### config.mk
export PLATFORM = asap7
export DESIGN_NAME = change_dispenser_flat
export DESIGN_NICKNAME = d
export VERILOG_FILES = /design/src/rtl/vend_pkg.sv /design/src/rtl/change_dispenser_if.sv /design/src/rtl/pulse_timer.sv /design/src/rtl/change_dispenser.sv /design/src/flat_wrapper.sv
export SDC_FILE = /design/constraint.sdc
export NUM_CORES = 1
export LEC_CHECK = 0
export ABC_AREA = 1
export BUFFER_PORTS_ARGS = -buffer_cell BUFx2_ASAP7_75t_R
export CAP_MARGIN = 20
export CORE_ASPECT_RATIO = 2
export CORE_MARGIN = 0.5
export CORE_UTILIZATION = 54
export CORNER = TC
export CTS_CLUSTER_SIZE = 14
export DETAILED_ROUTE_END_ITERATION = 8
export GPL_ROUTABILITY_DRIVEN = 0
export GPL_TIMING_DRIVEN = 0
export PLACE_DENSITY_LB_ADDON = 0.1
export SLEW_MARGIN = 10
export SYNTH_ARGS = -nofsm -noshare
export SYNTH_HDL_FRONTEND = slang
export SYNTH_SLANG_ARGS = --single-unit
export TNS_END_PERCENT = 100
### constraint.sdc
# times in ps, capacitances in fF
create_clock -name clk_i -period 400 [get_ports clk_i]
set_input_delay 80 -clock clk_i [delete_from_list [all_inputs] [get_ports clk_i]]
set_output_delay 80 -clock clk_i [all_outputs]
set_load 1 [all_outputs]
### src/rtl/vend_pkg.sv
// Shared vending types: coin denominations, dispenser states, cent values.
// Helpers for coin value lookup and refund amount validation.
package vend_pkg;

  typedef enum logic [1:0] {
    COIN_Q,
    COIN_D,
    COIN_N
  } coin_e;

  typedef enum logic [2:0] {
    IDLE,
    SELECT,
    PULSE,
    GAP,
    DONE
  } disp_state_e;

  localparam logic [6:0] CENTS_Q    = 7'd25;
  localparam logic [6:0] CENTS_D    = 7'd10;
  localparam logic [6:0] CENTS_N    = 7'd5;
  localparam logic [6:0] MAX_CREDIT = 7'd99;

  function automatic logic [6:0] coin_cents(coin_e c);
    logic [6:0] v;
    v = CENTS_N;
    unique case (c)
      COIN_Q:  v = CENTS_Q;
      COIN_D:  v = CENTS_D;
      default: v = CENTS_N;
    endcase
    return v;
  endfunction

  function automatic logic amount_ok(logic [6:0] a);
    return (a <= MAX_CREDIT) && ((a % 7'd5) == 7'd0);
  endfunction

endpackage

### src/rtl/change_dispenser_if.sv
// Refund request / dispenser status bundle.
// COIN_INVENTORY_EN adds the restock request line.
interface change_dispenser_if;
  logic       start;
  logic [6:0] amount;
`ifdef COIN_INVENTORY_EN
  logic       restock;
`endif
  logic       busy;
  logic       done;
  logic       error;
  logic       eject_q;
  logic       eject_d;
  logic       eject_n;
  logic [6:0] remaining;

`ifdef COIN_INVENTORY_EN
  modport master (
    output start, amount, restock,
    input  busy, done, error,
    input  eject_q, eject_d, eject_n,
    input  remaining
  );
  modport slave (
    input  start, amount, restock,
    output busy, done, error,
    output eject_q, eject_d, eject_n,
    output remaining
  );
`else
  modport master (
    output start, amount,
    input  busy, done, error,
    input  eject_q, eject_d, eject_n,
    input  remaining
  );
  modport slave (
    input  start, amount,
    output busy, done, error,
    output eject_q, eject_d, eject_n,
    output remaining
  );
`endif
endinterface

### src/rtl/pulse_timer.sv
// Loadable down-counter with zero flag.
// Shared by the eject pulse and settle gap phases.
module pulse_timer #(
  parameter int W = 16
) (
  input  logic         clk_i,
  input  logic         rst_i,
  input  logic         load_i,
  input  logic [W-1:0] val_i,
  output logic         zero_o
);

  logic [W-1:0] cnt_q;

  always_ff @(posedge clk_i) begin
    if (rst_i)
      cnt_q <= '0;
    else if (load_i)
      cnt_q <= val_i;
    else if (cnt_q != '0)
      cnt_q <= cnt_q - 1'b1;
  end

  assign zero_o = (cnt_q == '0);

endmodule

### src/rtl/change_dispenser.sv
// Greedy coin ejector driving quarter/dime/nickel solenoids.
// COIN_INVENTORY_EN adds finite per-coin stock with restock.
import vend_pkg::*;

module change_dispenser #(
  parameter int PULSE_CYCLES = 4,
  parameter int GAP_CYCLES   = 4
`ifdef COIN_INVENTORY_EN
  ,
  parameter int STOCK_INIT   = 15
`endif
) (
  input  logic                clk_i,
  input  logic                rst_i,
  change_dispenser_if.slave   bus
);

  localparam int TW = 16;

  disp_state_e state_q, state_d;
  coin_e       coin_q, coin_d;
  logic [6:0]  rem_q, rem_d;
  logic        err_q, err_d;
  logic        eq_q, ed_q, en_q;
  logic        eq_d, ed_d, en_d;
  logic        tload;
  logic [TW-1:0] tval;
  logic        tzero;
  logic        ok_q, ok_d, ok_n;
  logic        rem_zero, none_fit;

  pulse_timer #(.W(TW)) u_timer (
    .clk_i  (clk_i),
    .rst_i  (rst_i),
    .load_i (tload),
    .val_i  (tval),
    .zero_o (tzero)
  );

`ifdef COIN_INVENTORY_EN
  logic [3:0] sq_q, sd_q, sn_q;
  logic [3:0] sq_d, sd_d, sn_d;

  assign ok_q     = (rem_q >= CENTS_Q) && (sq_q != 4'd0);
  assign ok_d     = (rem_q >= CENTS_D) && (sd_q != 4'd0);
  assign ok_n     = (rem_q >= CENTS_N) && (sn_q != 4'd0);
  assign none_fit = !rem_zero && !(ok_q || ok_d || ok_n);
`else
  assign ok_q     = (rem_q >= CENTS_Q);
  assign ok_d     = (rem_q >= CENTS_D);
  assign ok_n     = (rem_q >= CENTS_N);
  assign none_fit = 1'b0;
`endif

  assign rem_zero = (rem_q == 7'd0);

  always_comb begin
    state_d = state_q;
    coin_d  = coin_q;
    rem_d   = rem_q;
    err_d   = 1'b0;
    tload   = 1'b0;
    tval    = '0;
`ifdef COIN_INVENTORY_EN
    sq_d    = sq_q;
    sd_d    = sd_q;
    sn_d    = sn_q;
`endif
    unique case (state_q)
      IDLE: begin
`ifdef COIN_INVENTORY_EN
        if (bus.restock) begin
          sq_d = 4'(STOCK_INIT);
          sd_d = 4'(STOCK_INIT);
          sn_d = 4'(STOCK_INIT);
        end
`endif
        if (bus.start) begin
          if (amount_ok(bus.amount)) begin
            rem_d   = bus.amount;
            state_d = SELECT;
          end else begin
            err_d = 1'b1;
          end
        end
      end
      SELECT: begin
        tval = TW'(PULSE_CYCLES - 1);
        unique case (1'b1)
          rem_zero: state_d = DONE;
          none_fit: begin
            err_d   = 1'b1;
            state_d = DONE;
          end
          ok_q: begin
            coin_d  = COIN_Q;
            tload   = 1'b1;
            state_d = PULSE;
          end
          (!ok_q && ok_d): begin
            coin_d  = COIN_D;
            tload   = 1'b1;
            state_d = PULSE;
          end
          default: begin
            coin_d  = COIN_N;
            tload   = 1'b1;
            state_d = PULSE;
          end
        endcase
      end
      PULSE: begin
        if (tzero) begin
          rem_d   = rem_q - coin_cents(coin_q);
          tload   = 1'b1;
          tval    = TW'(GAP_CYCLES - 1);
          state_d = GAP;
`ifdef COIN_INVENTORY_EN
          unique case (coin_q)
            COIN_Q:  sq_d = sq_q - 4'd1;
            COIN_D:  sd_d = sd_q - 4'd1;
            default: sn_d = sn_q - 4'd1;
          endcase
`endif
        end
      end
      GAP: begin
        if (tzero)
          state_d = SELECT;
      end
      DONE:    state_d = IDLE;
      default: state_d = IDLE;
    endcase
  end

  // Drive ejects from the next state so they line up with PULSE exactly.
  always_comb begin
    eq_d = (state_d == PULSE) && (coin_d == COIN_Q);
    ed_d = (state_d == PULSE) && (coin_d == COIN_D);
    en_d = (state_d == PULSE) && (coin_d == COIN_N);
  end

  always_ff @(posedge clk_i) begin
    if (rst_i) begin
      state_q <= IDLE;
      coin_q  <= COIN_Q;
      rem_q   <= 7'd0;
      err_q   <= 1'b0;
      eq_q    <= 1'b0;
      ed_q    <= 1'b0;
      en_q    <= 1'b0;
    end else begin
      state_q <= state_d;
      coin_q  <= coin_d;
      rem_q   <= rem_d;
      err_q   <= err_d;
      eq_q    <= eq_d;
      ed_q    <= ed_d;
      en_q    <= en_d;
    end
  end

`ifdef COIN_INVENTORY_EN
  always_ff @(posedge clk_i) begin
    if (rst_i) begin
      sq_q <= 4'(STOCK_INIT);
      sd_q <= 4'(STOCK_INIT);
      sn_q <= 4'(STOCK_INIT);
    end else begin
      sq_q <= sq_d;
      sd_q <= sd_d;
      sn_q <= sn_d;
    end
  end
`endif

  assign bus.busy      = (state_q != IDLE);
  assign bus.done      = (state_q == DONE);
  assign bus.error     = err_q;
  assign bus.eject_q   = eq_q;
  assign bus.eject_d   = ed_q;
  assign bus.eject_n   = en_q;
  assign bus.remaining = rem_q;

endmodule
### src/flat_wrapper.sv
// flat-port wrapper written by rule: the top's interface ports become plain ports
module change_dispenser_flat 
#(
  parameter int PULSE_CYCLES = 4,
  parameter int GAP_CYCLES   = 4

)
  (clk_i, rst_i, bus_start, bus_amount, bus_busy, bus_done, bus_error, bus_eject_q, bus_eject_d, bus_eject_n, bus_remaining);
  change_dispenser_if bus_i ();
  input  logic clk_i;
  input  logic rst_i;
  input wire logic [$bits(bus_i.start)-1:0] bus_start;
  input wire logic [$bits(bus_i.amount)-1:0] bus_amount;
  output wire logic [$bits(bus_i.busy)-1:0] bus_busy;
  output wire logic [$bits(bus_i.done)-1:0] bus_done;
  output wire logic [$bits(bus_i.error)-1:0] bus_error;
  output wire logic [$bits(bus_i.eject_q)-1:0] bus_eject_q;
  output wire logic [$bits(bus_i.eject_d)-1:0] bus_eject_d;
  output wire logic [$bits(bus_i.eject_n)-1:0] bus_eject_n;
  output wire logic [$bits(bus_i.remaining)-1:0] bus_remaining;
  assign bus_i.start = bus_start;
  assign bus_i.amount = bus_amount;
  assign bus_busy = bus_i.busy;
  assign bus_done = bus_i.done;
  assign bus_error = bus_i.error;
  assign bus_eject_q = bus_i.eject_q;
  assign bus_eject_d = bus_i.eject_d;
  assign bus_eject_n = bus_i.eject_n;
  assign bus_remaining = bus_i.remaining;
  change_dispenser #(.PULSE_CYCLES(PULSE_CYCLES), .GAP_CYCLES(GAP_CYCLES)) u_core (.clk_i(clk_i), .rst_i(rst_i), .bus(bus_i));
endmodule
==> metrics.md, run 1 <==
| Metric | Value |
|---|---|
| Status | complete, no violations |
| Die height | 12.4 µm |
| VDD IR max | approximately 8.5 mV |
| R2R depth | 14 |
| Required @ worst endpoint | 441 ps |
| Max Fclk | roughly 2600 MHz |
| Syn Nets | 310 |
| Reg2reg start | u_core.coin_q[1] |
| Synth area leaders | DFFHQNx1 26%, OAI21x1 9.6%, NOR2x1 8.4%, NAND2x1 8.2%, AOI21x1 7.3% |
| DR vias | approximately 2300 |
| Pre-antenna DRT Iters | 2 |
| Seq cells post-synth | 32 |
| Pre-CTS WS | -23.4 ps |
| Core ar. | between 60 and 70 µm² |
| Worst Hold Path Cells | 2 |
| Slowest cell on crit path | DFFHQNx1 |
| ANT cells | 0 |
| Final Setup Violations | 0 |
| CP delay by family, top | simple AND/OR/NAND/NOR gates |
| Critical-path cell list | INVx2 -> NOR2x1 -> NOR2x1 -> FAx1 -> INVx1 -> FAx1 -> INVx1 -> NOR2x1 -> AOI21x1 -> NAND2x1 -> XOR2x2 -> OAI21x1 -> OAI21x1 -> AOI21x1 |
| Slew @ Worst Pin | about 90 ps |
| Total power | approximately 400 µW |
| Commonest cells in the netlist | 43 x INVx1, 34 x NOR2x1, 33 x NAND2x1, 32 x DFFHQNx1, 29 x OAI21x1 |
| Crit. End Element | flip-flop |
| Die area | ~84 µm² |
| Design area | 40.0 µm² |
| Initial core utilization | 55.0% |
| GRT overflow | 0 |
| Ys async rst share | 0% |
| Util after Layout | between 60% and 70% |
| Worst reg2reg endpoint | u_core.bus.remaining[6] |
| Drt total wl | between 500 and 600 µm |
| Number of buffers and inverters on the critical path | 3 |
| Seq/Total Area, Yosys | 26.4% |
| I/O pin count | 23 |
| DRT iter0 DRCs | 17 |
| Setup crit start kind | flip-flop |
| Headroom to the max-slew limit | a little under three quarters |
| M3 wire len | approximately 290 µm |
| Post-route setup slack | 20.0 ps |
| Pwr dens | 10100 nW/µm² |
| R2R setup slack | about 20 ps |
| RSZ-0062 raised after global routing | no |
| ANT nets after route | 0 |
| Row count | 42 |
| Number of CTS-inserted buffers | 5 |
| WHS | about 46 ps |
| Worst-Skew Late Latency | ~55 ps |
| H-tree depth | 2 |
| Critical path type | reg2reg |
| IO buf count | 17 |
| Area share of the leading cell type in the synthesized netlist | a little over a quarter |
| Routed via count divided by cell count | between 5 and 6 |
| Chip Width | 6.72 µm |
| First-pass GRT wire length | 973 µm |
| Hold path endpoint | u_core.coin_q[0] |
| Total M4 wirelength after detailed routing | 27 µm |
| Layout cell share with drive strength beyond 1 | 25.0% |
| Final Slew Violations | 0 |
| Placed Area | around 39 µm² |
| Avg Inst Size Synth | 0.119 µm² |
| Layout area overhead | 13.2% |
| Hold Vio Cnt, Final | 0 |
| Layout Nets | ~340 |
| Synth warn | 1 |
| Ys flop type | DFFHQNx1 |
| Synth unique cells | 25 |
| Crit share post-route | 95.0% |
| Clock root cell | BUFx4 |
| Worst Skew | between 3 and 4 ps |
| Worst Hold Class | in2reg |
| CP dominant cell by count | NOR2x1 |
| Post-Synthesis Cells | around 300 |
| Largest net degree at the start of global routing | 11 |
| Drc violations | 0 |
| Period minus WS final | roughly 380 ps |
| Crit path arrival time | between 400 and 500 ps |
| Clk slew on worst S/H paths | slightly above 20 ps |
| Lkg Pwr | ~32 nW |
| WL/cell | 1.36 µm |
| CTS sink cnt | 32 |
| Deepest clock path buffer count | 2 |
| Crit path max fanout | 6 |
| CTS Hold Buffers Added | 0 |
| M2 WL | 226 µm |
| CP max stage delay | between 60 and 70 ps |
| Number of fill cells | about 380 |
| Total GRT Usage | 9.20% |
| Hold Startpoint | rst_i |
| Most frequent cell after synthesis | INVx1 |
| CTS tree | built |
| Area leader, netlist | DFFHQNx1 |
| DPL Wire Length | ~450 µm |
| Max-cap violations | 0 |
| Cell area after synthesis | roughly 35 µm² |
| Vias in the first global route | about 2300 |
==> flip-flops by register name, summed over array words and instances, names as in the netlist <==
register and count:
u_core.bus.error 1, u_core.u_timer.cnt_q 16, u_core.bus.eject_n 1, u_core.bus.eject_q 1
u_core.bus.eject_d 1, u_core.bus.remaining 7, u_core.state_q 3, u_core.coin_q 2
==> how the worst max path moves through the flow <==
stage / startpoint / endpoint / slack (ps) / cells after the start
after floorplan: u_core.coin_q[1] / u_core.bus.remaining[6] / 10 / 14
after global placement: u_core.coin_q[1] / u_core.bus.remaining[6] / -15 / 14
after detailed placement: u_core.coin_q[1] / u_core.bus.remaining[6] / -23 / 14
after CTS: u_core.coin_q[1] / u_core.bus.remaining[6] / 19 / 14
after global routing: u_core.coin_q[1] / u_core.bus.remaining[6] / 4 / 14
final: u_core.coin_q[1] / u_core.bus.remaining[6] / 20 / 14
==> area by class of cell <==
class | count | area (µm²) | share of cell area (%)
Buffer | 9 | 0.671 | 1.68
Clock buffer | 7 | 0.787 | 1.97
Clock inverter | 1 | 0.0729 | 0.182
Inverter | 47 | 2.13 | 5.32
Multi-Input combinational cell | 210 | 23.2 | 58.1
Sequential cell | 32 | 9.33 | 23.3
Tap cell | 84 | 2.45 | 6.12
Timing Repair Buffer | 18 | 1.33 | 3.32
==> report_power, final <==
part           switching (mW)  internal [mW]
Sequential             0.0139          0.124
Clock                  0.0329         0.0364
Combinational           0.110         0.0852
==> metal layers <==
layer	part of all wire, %	track usage, %
M6	0	0
M5	1.6	2.20
M3	53	18.9
M7	0	0
M2	41	21.2
M4	4.9	2.36
==> metrics by stage <==
stage / TNS, ps / std cells
2_1_floorplan: 0 / 298
3_3_place_gp: -18.0 / 399
3_5_place_dp: -35.1 / 399
4_1_cts: 0 / 408
5_1_grt: 0 / 408
6_report: 0 / 408
==> cells in the final DEF (no fill, tap or decap), types with 7 or more instances in the layout <==
cell type	count
XOR2x2	8
NAND2x1	33
AND2x2	9
AND4x1	7
AO21x1	15
INVx1	42
OAI21x1	29
AOI21x1	22
DFFHQNx1	32
NOR2x1	34
AND3x1	8
OA21x2	7
NOR3x1	9
BUFx2	26
==> cells by family after synthesis <==
logic type	Yosys count	synth area share (%)
AOI/OAI and AO/OA	74	23.1
DFF	32	26.4
adders and majority gates	2	1.16
buffers and inverters	56	7.88
and+or+nand+nor	121	35.6
xor gates and xnor gates	13	5.90
==> what timing repair did <==
item,in CTS,in global routing
setup buffers,1,0
hold endpoints to repair,0,0
resized for setup,1,0
endpoints found under the setup margin,2,0
==> worst reg2reg max path, stage by stage, from the launching register on <==
cell and delay, ps:
DFFHQNx1 60, INVx2 22, NOR2x1 27, NOR2x1 24
FAx1 36, INVx1 21, FAx1 26, INVx1 21
NOR2x1 16, AOI21x1 16, NAND2x1 21, XOR2x2 32
OAI21x1 14, OAI21x1 16, AOI21x1 14
Note: power is estimated with default switching activity, not from simulation.
==> run 2: changes to the inputs <==
--- a/config.mk
+++ b/config.mk
@@ -5,13 +5,14 @@
 export SDC_FILE = /design/constraint.sdc
 export NUM_CORES = 1
 export LEC_CHECK = 0
-export ABC_AREA = 1
+export ABC_AREA = 0
 export BUFFER_PORTS_ARGS = -buffer_cell BUFx2_ASAP7_75t_R
 export CAP_MARGIN = 20
 export CORE_ASPECT_RATIO = 2
 export CORE_MARGIN = 0.5
 export CORE_UTILIZATION = 54
 export CORNER = TC
+export CTS_CLUSTER_DIAMETER = 10
 export CTS_CLUSTER_SIZE = 14
 export DETAILED_ROUTE_END_ITERATION = 8
 export GPL_ROUTABILITY_DRIVEN = 0
==> run 2 against run 1 <==
Critical path depth is 2 lower. Critical endpoint unchanged. Critical path type unchanged. Final area down 10%. Synthesized area down 13%. Synthesized cell count shrank 18%.
==> metrics.md, run 2 <==
| Metric | Value |
|---|---|
| Vias in the first global route | 2062 (was 2333) |
| Clk slew on worst S/H paths | 33 ps (was 21 ps) |
| Worst-Skew Late Latency | 53 ps (was 55 ps) |
| Syn Nets | 255 (was 310) |
| Avg Inst Size Synth | 0.126 µm² (was 0.119 µm²) |
| Layout Cells excl Fill | 354 (was 408) |
| Final Slew Violations | 0 (unchanged) |
| Crit path from | u_core.coin_q[0] (was u_core.coin_q[1]) |
| Clock share of power | 19.3% (was 17.2%) |
| Crit path max fanout | 4 (was 6) |
| Crit share post-route | 95.8% (was 95.0%) |
| IO buf count | 22 (was 17) |
| Max-cap violations | 0 (unchanged) |
| Chip Width | 6.32 µm (was 6.72 µm) |
| Layout area overhead | 17.4% (was 13.2%) |
| ANT cells | 0 (unchanged) |
| Number of fill cells | 300 (was 382) |
| Post-route setup slack | 16.9 ps (was 20.0 ps) |
| DPL Wire Length | 396 µm (was 454 µm) |
| Setup crit start kind | flip-flop (unchanged) |
| DRT iter0 DRCs | 74 (was 17) |
| Internal power | 268 µW (was 246 µW) |
| Total M4 wirelength after detailed routing | 31 µm (was 27 µm) |
| Max Fclk | 2610 MHz (was 2630 MHz) |
| Crit. End Element | flip-flop (unchanged) |
| Critical path type | reg2reg (unchanged) |
| Max FFs per register | 16 (unchanged) |
| Core ar. | 55.2 µm² (was 64.3 µm²) |
| Switching part of the total | 33.6% (was 38.9%) |
| Seq cells post-synth | 32 (unchanged) |
| Worst Hold Class | in2reg (unchanged) |
| Total net switching power | 135 µW (was 157 µW) |
| Clock root cell | BUFx2 (was BUFx4) |
| Hold Vio Cnt, Final | 0 (unchanged) |
| Seq/Total Area, Yosys | 30.5% (was 26.4%) |
| CTS sink cnt | 32 (unchanged) |
| Die height | 11.6 µm (was 12.4 µm) |
| Deepest clock path buffer count | 2 (unchanged) |
| Synth area leaders | DFFHQNx1 31%, AND3x1 7.4%, OA21x2 6.7%, AND2x2 4.9%, NOR2x1 4.9% (was DFFHQNx1 26%, OAI21x1 9.6%, NOR2x1 8.4%, NAND2x1 8.2%, AOI21x1 7.3%) |
| Period minus WS final | 383 ps (was 380 ps) |
| Routed via count divided by cell count | 6.16 (was 5.66) |
| Crit path arrival time | 432 ps (was 421 ps) |
| Util after Layout | 65.1% (was 62.2%) |
| Area share of the leading cell type in the synthesized netlist | 30.5% (was 26.4%) |
| DR vias | 2181 (was 2311) |
| Biggest register | u_core.u_timer.cnt_q (unchanged) |
| Placed cell count | 343 (was 399) |
| Synth unique cells | 39 (was 25) |
| Worst Skew | 5.13 ps (was 3.22 ps) |
| Pre-CTS WS | 10.9 ps (was -23.4 ps) |
| Row count | 39 (was 42) |
| Ys async rst share | 0% (unchanged) |
| Headroom to the max-slew limit | 76.8% (was 71.6%) |
| Pre-antenna DRT Iters | 3 (was 2) |
| Initial core utilization | 55.5% (was 55.0%) |
| Commonest cells in the netlist | 32 x DFFHQNx1, 28 x INVx1, 26 x AND3x1, 20 x OA21x2 (was 43 x INVx1, 34 x NOR2x1, 33 x NAND2x1, 32 x DFFHQNx1, 29 x OAI21x1) |
| Post-Synthesis Cells | 243 (was 298) |
| CTS tree | built (unchanged) |
| Cell area after synthesis | 30.6 µm² (was 35.3 µm²) |
| WHS | 41.4 ps (was 45.8 ps) |
| GRT overflow | 0 (unchanged) |
| Most frequent cell after synthesis | DFFHQNx1 (was INVx1) |
| Number of CTS-inserted buffers | 5 (unchanged) |
| Flop pwr share | 35.0% (was 34.3%) |
| Commonest non-fill, non-tap cell in the layout | BUFx2 (was INVx1) |
| M2 WL | 203 µm (was 226 µm) |
| Layout Nets | 287 (was 335) |
| Drt total wl | 519 µm (was 556 µm) |
| Pwr dens | 11200 nW/µm² (was 10100 nW/µm²) |
| M3 wire len | 272 µm (was 293 µm) |
| Ys flop type | DFFHQNx1 (unchanged) |
| ANT nets after route | 0 (unchanged) |
| Die area | 73.6 µm² (was 83.6 µm²) |
| Largest net degree at the start of global routing | 11 (unchanged) |
| Slew @ Worst Pin | 74.3 ps (was 90.8 ps) |
| Status | complete, no violations (unchanged) |
| First-pass GRT wire length | 885 µm (was 973 µm) |
| I/O pin count | 23 (unchanged) |
| WL/cell | 1.47 µm (was 1.36 µm) |
| Commonest cells after routing, fill and taps aside | 33 x BUFx2, 32 x DFFHQNx1, 28 x INVx1 (was 42 x INVx1, 34 x NOR2x1, 33 x NAND2x1) |
| Lkg Pwr | 31.2 nW (was 32.4 nW) |
| Reg2reg start | u_core.coin_q[0] (was u_core.coin_q[1]) |
| Area leader, netlist | DFFHQNx1 (unchanged) |
| H-tree depth | 2 (unchanged) |
| Required @ worst endpoint | 449 ps (was 441 ps) |
| Total GRT Usage | 9.17% (was 9.20%) |
| Drc violations | 0 (unchanged) |
| VDD IR max | 5.63 mV (was 8.51 mV) |
| DR top layer | M5 (unchanged) |
| Final Setup Violations | 0 (unchanged) |
| Comb pwr share | 45.6% (was 48.5%) |
| Layout cell share with drive strength beyond 1 | 40.2% (was 25.0%) |
| Synth warn | 1 (unchanged) |
| Hold Startpoint | bus_start (was rst_i) |
## run 2: cell types whose count changed after synthesis, sizes merged, moves of 6 or more
cell,change
OAI21,-28
NAND2,-23
NOR2,-22
AND3,+20
INV,-18
AOI21,-17
OA21,+13
AND2,+9
NOR3,-8
XOR2,-7
OA211,+6
## run 2: layout make-up
cell class,instances,area [µm²],share of cell area [%]
multi-input combinational,174,19.4,54.0
sequential,32,9.33,26.0
tap,78,2.27,6.33
timing repair buffer,25,1.92,5.36
inverter,29,1.30,3.61
clock buffer,8,0.991,2.76
buffer,8,0.714,1.99
## run 2: repair_timing
item,in CTS,in global routing
hold buffers,0,0
setup buffers,0,3
setup endpoints to repair,0,1
resized for setup,0,3
## run 2: through the flow
step	power [mW]	TNS [ps]	instance area, µm²
6_report	0.403	0	35.9
5_1_grt	0.416	-1.28	35.9
4_1_cts	0.402	0	35.5
3_5_place_dp	0.326	0	34.5
3_3_place_gp	0.325	0	34.5
2_1_floorplan	0.306	0	30.6
## run 2: cell families (layout without fill, tap and decap cells)
| group | after synthesis | in the layout | share of synthesized area, % |
|---|---|---|---|
| DFF | 32 | 32 | 30.5 |
| buffers and inverters | 37 | 70 | 6.58 |
| and+or+nand+nor | 101 | 101 | 31.5 |
| xor gates and xnor gates | 11 | 11 | 5.82 |
| adders and majority gates | 2 | 2 | 1.33 |
| AOI/OAI and AO/OA | 60 | 60 | 24.3 |
## run 2: final timing paths
check / endpoint / slack [ps] / cells past startpoint
worst max register to register: u_core.bus.remaining[6] / 17 / 12
worst min register to register: u_core.u_timer.cnt_q[15] / 65 / 2
worst min-delay path: u_core.bus.error / 41 / 2
worst max-delay path: u_core.bus.remaining[6] / 17 / 12
## run 2: per-layer routing
layer,vias up,GRT usage [%]
M7,-,0
M2,1169,20.9
M4,16,2.41
M3,87,18.4
M1,909,-
M6,0,0
M5,0,3.19
## run 2: critical path: stages, from the launching register on
cell	delay [ps]
DFFHQNx1	64
INVx1	22
AND2x4	27
NOR2x2	14
FAx1	23
INVx1	23
FAx1	44
OA21x2	37
AOI221x1	17
AND3x2	29
AO21x1	25
AO31x2	21
OA211x2	33
## run 2: power by group through the flow
stage / combinational (mW) / clock, mW / sequential (mW)
2_1_floorplan: 0.163 / 0 / 0.144
3_3_place_gp: 0.179 / 0 / 0.145
3_5_place_dp: 0.180 / 0 / 0.146
4_1_cts: 0.181 / 0.0790 / 0.141
5_1_grt: 0.191 / 0.0825 / 0.143
6_report: 0.184 / 0.0779 / 0.141
==> run 3: changes to the inputs <==
--- a/config.mk
+++ b/config.mk
@@ -10,7 +10,7 @@
 export CAP_MARGIN = 20
 export CORE_ASPECT_RATIO = 2
 export CORE_MARGIN = 0.5
-export CORE_UTILIZATION = 54
+export CORE_UTILIZATION = 59
 export CORNER = TC
 export CTS_CLUSTER_DIAMETER = 10
 export CTS_CLUSTER_SIZE = 14
==> constraint.sdc (replaced) <==
# times in ps, capacitances in fF
create_clock -name clk_i -period 410 [get_ports clk_i]
set_input_delay 82 -clock clk_i [delete_from_list [all_inputs] [get_ports clk_i]]
set_output_delay 82 -clock clk_i [all_outputs]
set_load 1 [all_outputs]
==> run 3 against run 2 <==
Power is 7.4% lower. Register-to-register slack got worse by 6 ps. Sequential share of layout area rose by 0.48 points. First-iteration DRC count fell by 50%. Count of clock-buffer cells in the layout down 1. Core utilization up 5.2 points. Via count rose by 1.3%. Critical path type unchanged. Routed wire length up 7.5%. Setup slack worse by 6.1 ps. Global-route usage grew 1.5 points. Final area fell by 1.8%.
==> metrics.md, run 3 (synthesized netlist as in run 2, its figures left out) <==
| Metric | Value |
|---|---|
| CTS resizes | 0 (unchanged) |
| Largest net degree at the start of global routing | 11 (unchanged) |
| Hold Startpoint | bus_start (unchanged) |
| Post-route setup slack | 10.8 ps (was 16.9 ps) |
| Core ar. | 50.2 µm² (was 55.2 µm²) |
| Hold path endpoint | u_core.bus.error (unchanged) |
| Headroom to the max-slew limit | 77.1% (was 76.8%) |
| Crit path arrival time | 447 ps (was 432 ps) |
| R2R depth | 12 (unchanged) |
| Vias in the first global route | 2115 (was 2062) |
| Max Fclk | 2500 MHz (was 2610 MHz) |
| Die area | 68.1 µm² (was 73.6 µm²) |
| RSZ-0062 raised after global routing | no |
| Worst Hold Path Cells | 2 (unchanged) |
| Switching part of the total | 34.8% (was 33.6%) |
| GRT overflow | 0 (unchanged) |
| Hold Vio Cnt, Final | 0 (unchanged) |
| Slew @ Worst Pin | 73.2 ps (was 74.3 ps) |
| WL/cell | 1.60 µm (was 1.47 µm) |
| Required @ worst endpoint | 458 ps (was 449 ps) |
| Max-cap violations | 0 (unchanged) |
| Placed cell count | 339 (was 343) |
| Drc violations | 0 (unchanged) |
| Chip Width | 6.09 µm (was 6.32 µm) |
| Setup crit start kind | flip-flop (unchanged) |
| Layout Cells excl Fill | 349 (was 354) |
| Drt total wl | 558 µm (was 519 µm) |
| Row count | 37 (was 39) |
| Critical-path cell list | INVx1 -> AND2x2 -> NOR2x1 -> FAx1 -> INVx1 -> FAx1 -> AO21x1 -> AOI221x1 -> AND3x1 -> AO21x1 -> AO31x2 -> OA211x2 (was INVx1 -> AND2x4 -> NOR2x2 -> FAx1 -> INVx1 -> FAx1 -> OA21x2 -> AOI221x1 -> AND3x2 -> AO21x1 -> AO31x2 -> OA211x2) |
| I/O pin count | 23 (unchanged) |
| Biggest register | u_core.u_timer.cnt_q (unchanged) |
| Die height | 11.2 µm (was 11.6 µm) |
| Number of fill cells | 307 (was 300) |
| Critical path type | reg2reg (unchanged) |
| CP delay by family, top | compound AO/OA/AOI/OAI gates (unchanged) |
| Crit share post-route | 97.4% (was 95.8%) |
| Post-CTS Setup Inserts | 0 (unchanged) |
| Layout cell share with drive strength beyond 1 | 39.3% (was 40.2%) |
| Pre-CTS WS | 13.3 ps (was 10.9 ps) |
| H-tree depth | 2 (unchanged) |
| Final Slew Violations | 0 (unchanged) |
| Status | complete, no violations (unchanged) |
| Lkg Pwr | 30.1 nW (was 31.2 nW) |
| Clock share of power | 14.7% (was 19.3%) |
| WHS | 50.6 ps (was 41.4 ps) |
| Pre-antenna DRT Iters | 3 (unchanged) |
| Commonest cells after routing, fill and taps aside | 33 x BUFx2, 32 x DFFHQNx1, 28 x INVx1 (unchanged) |
| Comb pwr share | 48.5% (was 45.6%) |
| Crit path max fanout | 4 (unchanged) |
| Period minus WS final | 399 ps (was 383 ps) |
| Layout Nets | 287 (unchanged) |
| Reg2reg start | u_core.coin_q[0] (unchanged) |
| Clock root cell | BUFx2 (unchanged) |
| Slowest cell on crit path | DFFHQNx1 (unchanged) |
| ANT nets after route | 0 (unchanged) |
| Number of buffers and inverters on the critical path | 2 (unchanged) |
| CTS sink cnt | 32 (unchanged) |
| Commonest non-fill, non-tap cell in the layout | BUFx2 (unchanged) |
| Deepest clock path buffer count | 2 (unchanged) |
| VDD IR max | 5.53 mV (was 5.63 mV) |
| First-pass GRT wire length | 901 µm (was 885 µm) |
| IO buf count | 22 (unchanged) |
| Flop pwr share | 36.8% (was 35.0%) |
| Clk slew on worst S/H paths | 29 ps (was 33 ps) |
| Worst Hold Class | in2reg (unchanged) |
| DR vias | 2209 (was 2181) |
| Total GRT Usage | 10.7% (was 9.17%) |
| ANT cells | 0 (unchanged) |
| Worst-Skew Late Latency | 52 ps (was 53 ps) |
| Total net switching power | 130 µW (was 135 µW) |
| Crit. End Element | flip-flop (unchanged) |
| Number of CTS-inserted buffers | 5 (unchanged) |
| Internal power | 243 µW (was 268 µW) |
| CTS Hold Buffers Added | 0 (unchanged) |
| Max FFs per register | 16 (unchanged) |
| Final Setup Violations | 0 (unchanged) |
| Total power | 373 µW (was 403 µW) |
| R2R setup slack | 11 ps (was 17 ps) |
| Fin Setup TNS | 0 ps (unchanged) |
| Pwr dens | 10600 nW/µm² (was 11200 nW/µm²) |
| Routed via count divided by cell count | 6.33 (was 6.16) |
| DRT iter0 DRCs | 37 (was 74) |
| Worst reg2reg endpoint | u_core.bus.remaining[6] (unchanged) |
| Layout area overhead | 15.3% (was 17.4%) |
| Initial core utilization | 61.0% (was 55.5%) |
| CTS tree | built (unchanged) |
| Worst Skew | 5.71 ps (was 5.13 ps) |
| DPL Wire Length | 438 µm (was 396 µm) |
| CP max stage delay | 63 ps (was 64 ps) |
run 3: cell count changes in the layout (fill, tap and decap cells not counted):
cell	change
AND2x2	+1
AND2x4	-1
AND3x1	+1
AND3x2	-1
BUFx10	+1
BUFx24	-1
BUFx3	+1
BUFx4f	-1
BUFx6f	-1
NOR2x1	+1
NOR2x2	-1
run 3: layout make-up:
type | instances | area, µm² | share of cell area, %
multi-input cells | 174 | 19.2 | 54.6
repair buffers | 25 | 1.87 | 5.29
clock buffers | 7 | 0.642 | 1.82
inverters | 29 | 1.30 | 3.68
plain buffers | 8 | 0.714 | 2.03
flip-flops and latches | 32 | 9.33 | 26.5
well taps | 74 | 2.16 | 6.12
run 3: metal layers:
layer	part of all wire (%)	routed length (µm)	global-route usage (%)
M4	4.1	23	1.94
M7	0	0	0
M2	32	178	19.2
M6	0	0	0
M5	2.9	16	4.15
M3	61	340	25.6
run 3: worst max-delay path by stage:
stage                     start                      end  slack (ps)  cells past startpoint
3_5_place_dp   u_core.coin_q[1]  u_core.bus.remaining[6]          13                     11
4_1_cts        u_core.coin_q[1]  u_core.bus.remaining[6]           9                     11
6_report       u_core.coin_q[0]  u_core.bus.remaining[6]          11                     12
3_3_place_gp   u_core.coin_q[1]  u_core.bus.remaining[6]          16                     11
2_1_floorplan  u_core.coin_q[1]  u_core.bus.remaining[6]          46                     11
5_1_grt        u_core.coin_q[0]  u_core.bus.remaining[6]         0.2                     12
run 3: power by group through the flow:
stage | clock, mW | combinational, mW | sequential, mW
after global placement | 0 | 0.176 | 0.142
final | 0.0548 | 0.181 | 0.137
after detailed placement | 0 | 0.177 | 0.142
after CTS | 0.0551 | 0.178 | 0.138
after floorplan | 0 | 0.159 | 0.140
after global routing | 0.0575 | 0.189 | 0.139
run 3: through the flow:
step                area [µm²]  utilization (%)
CTS                       35.0             69.7
global route              35.3             70.3
finish                    35.3             70.3
floorplan                 30.6                -
detailed placement        34.4             68.5
global placement          34.4             68.5
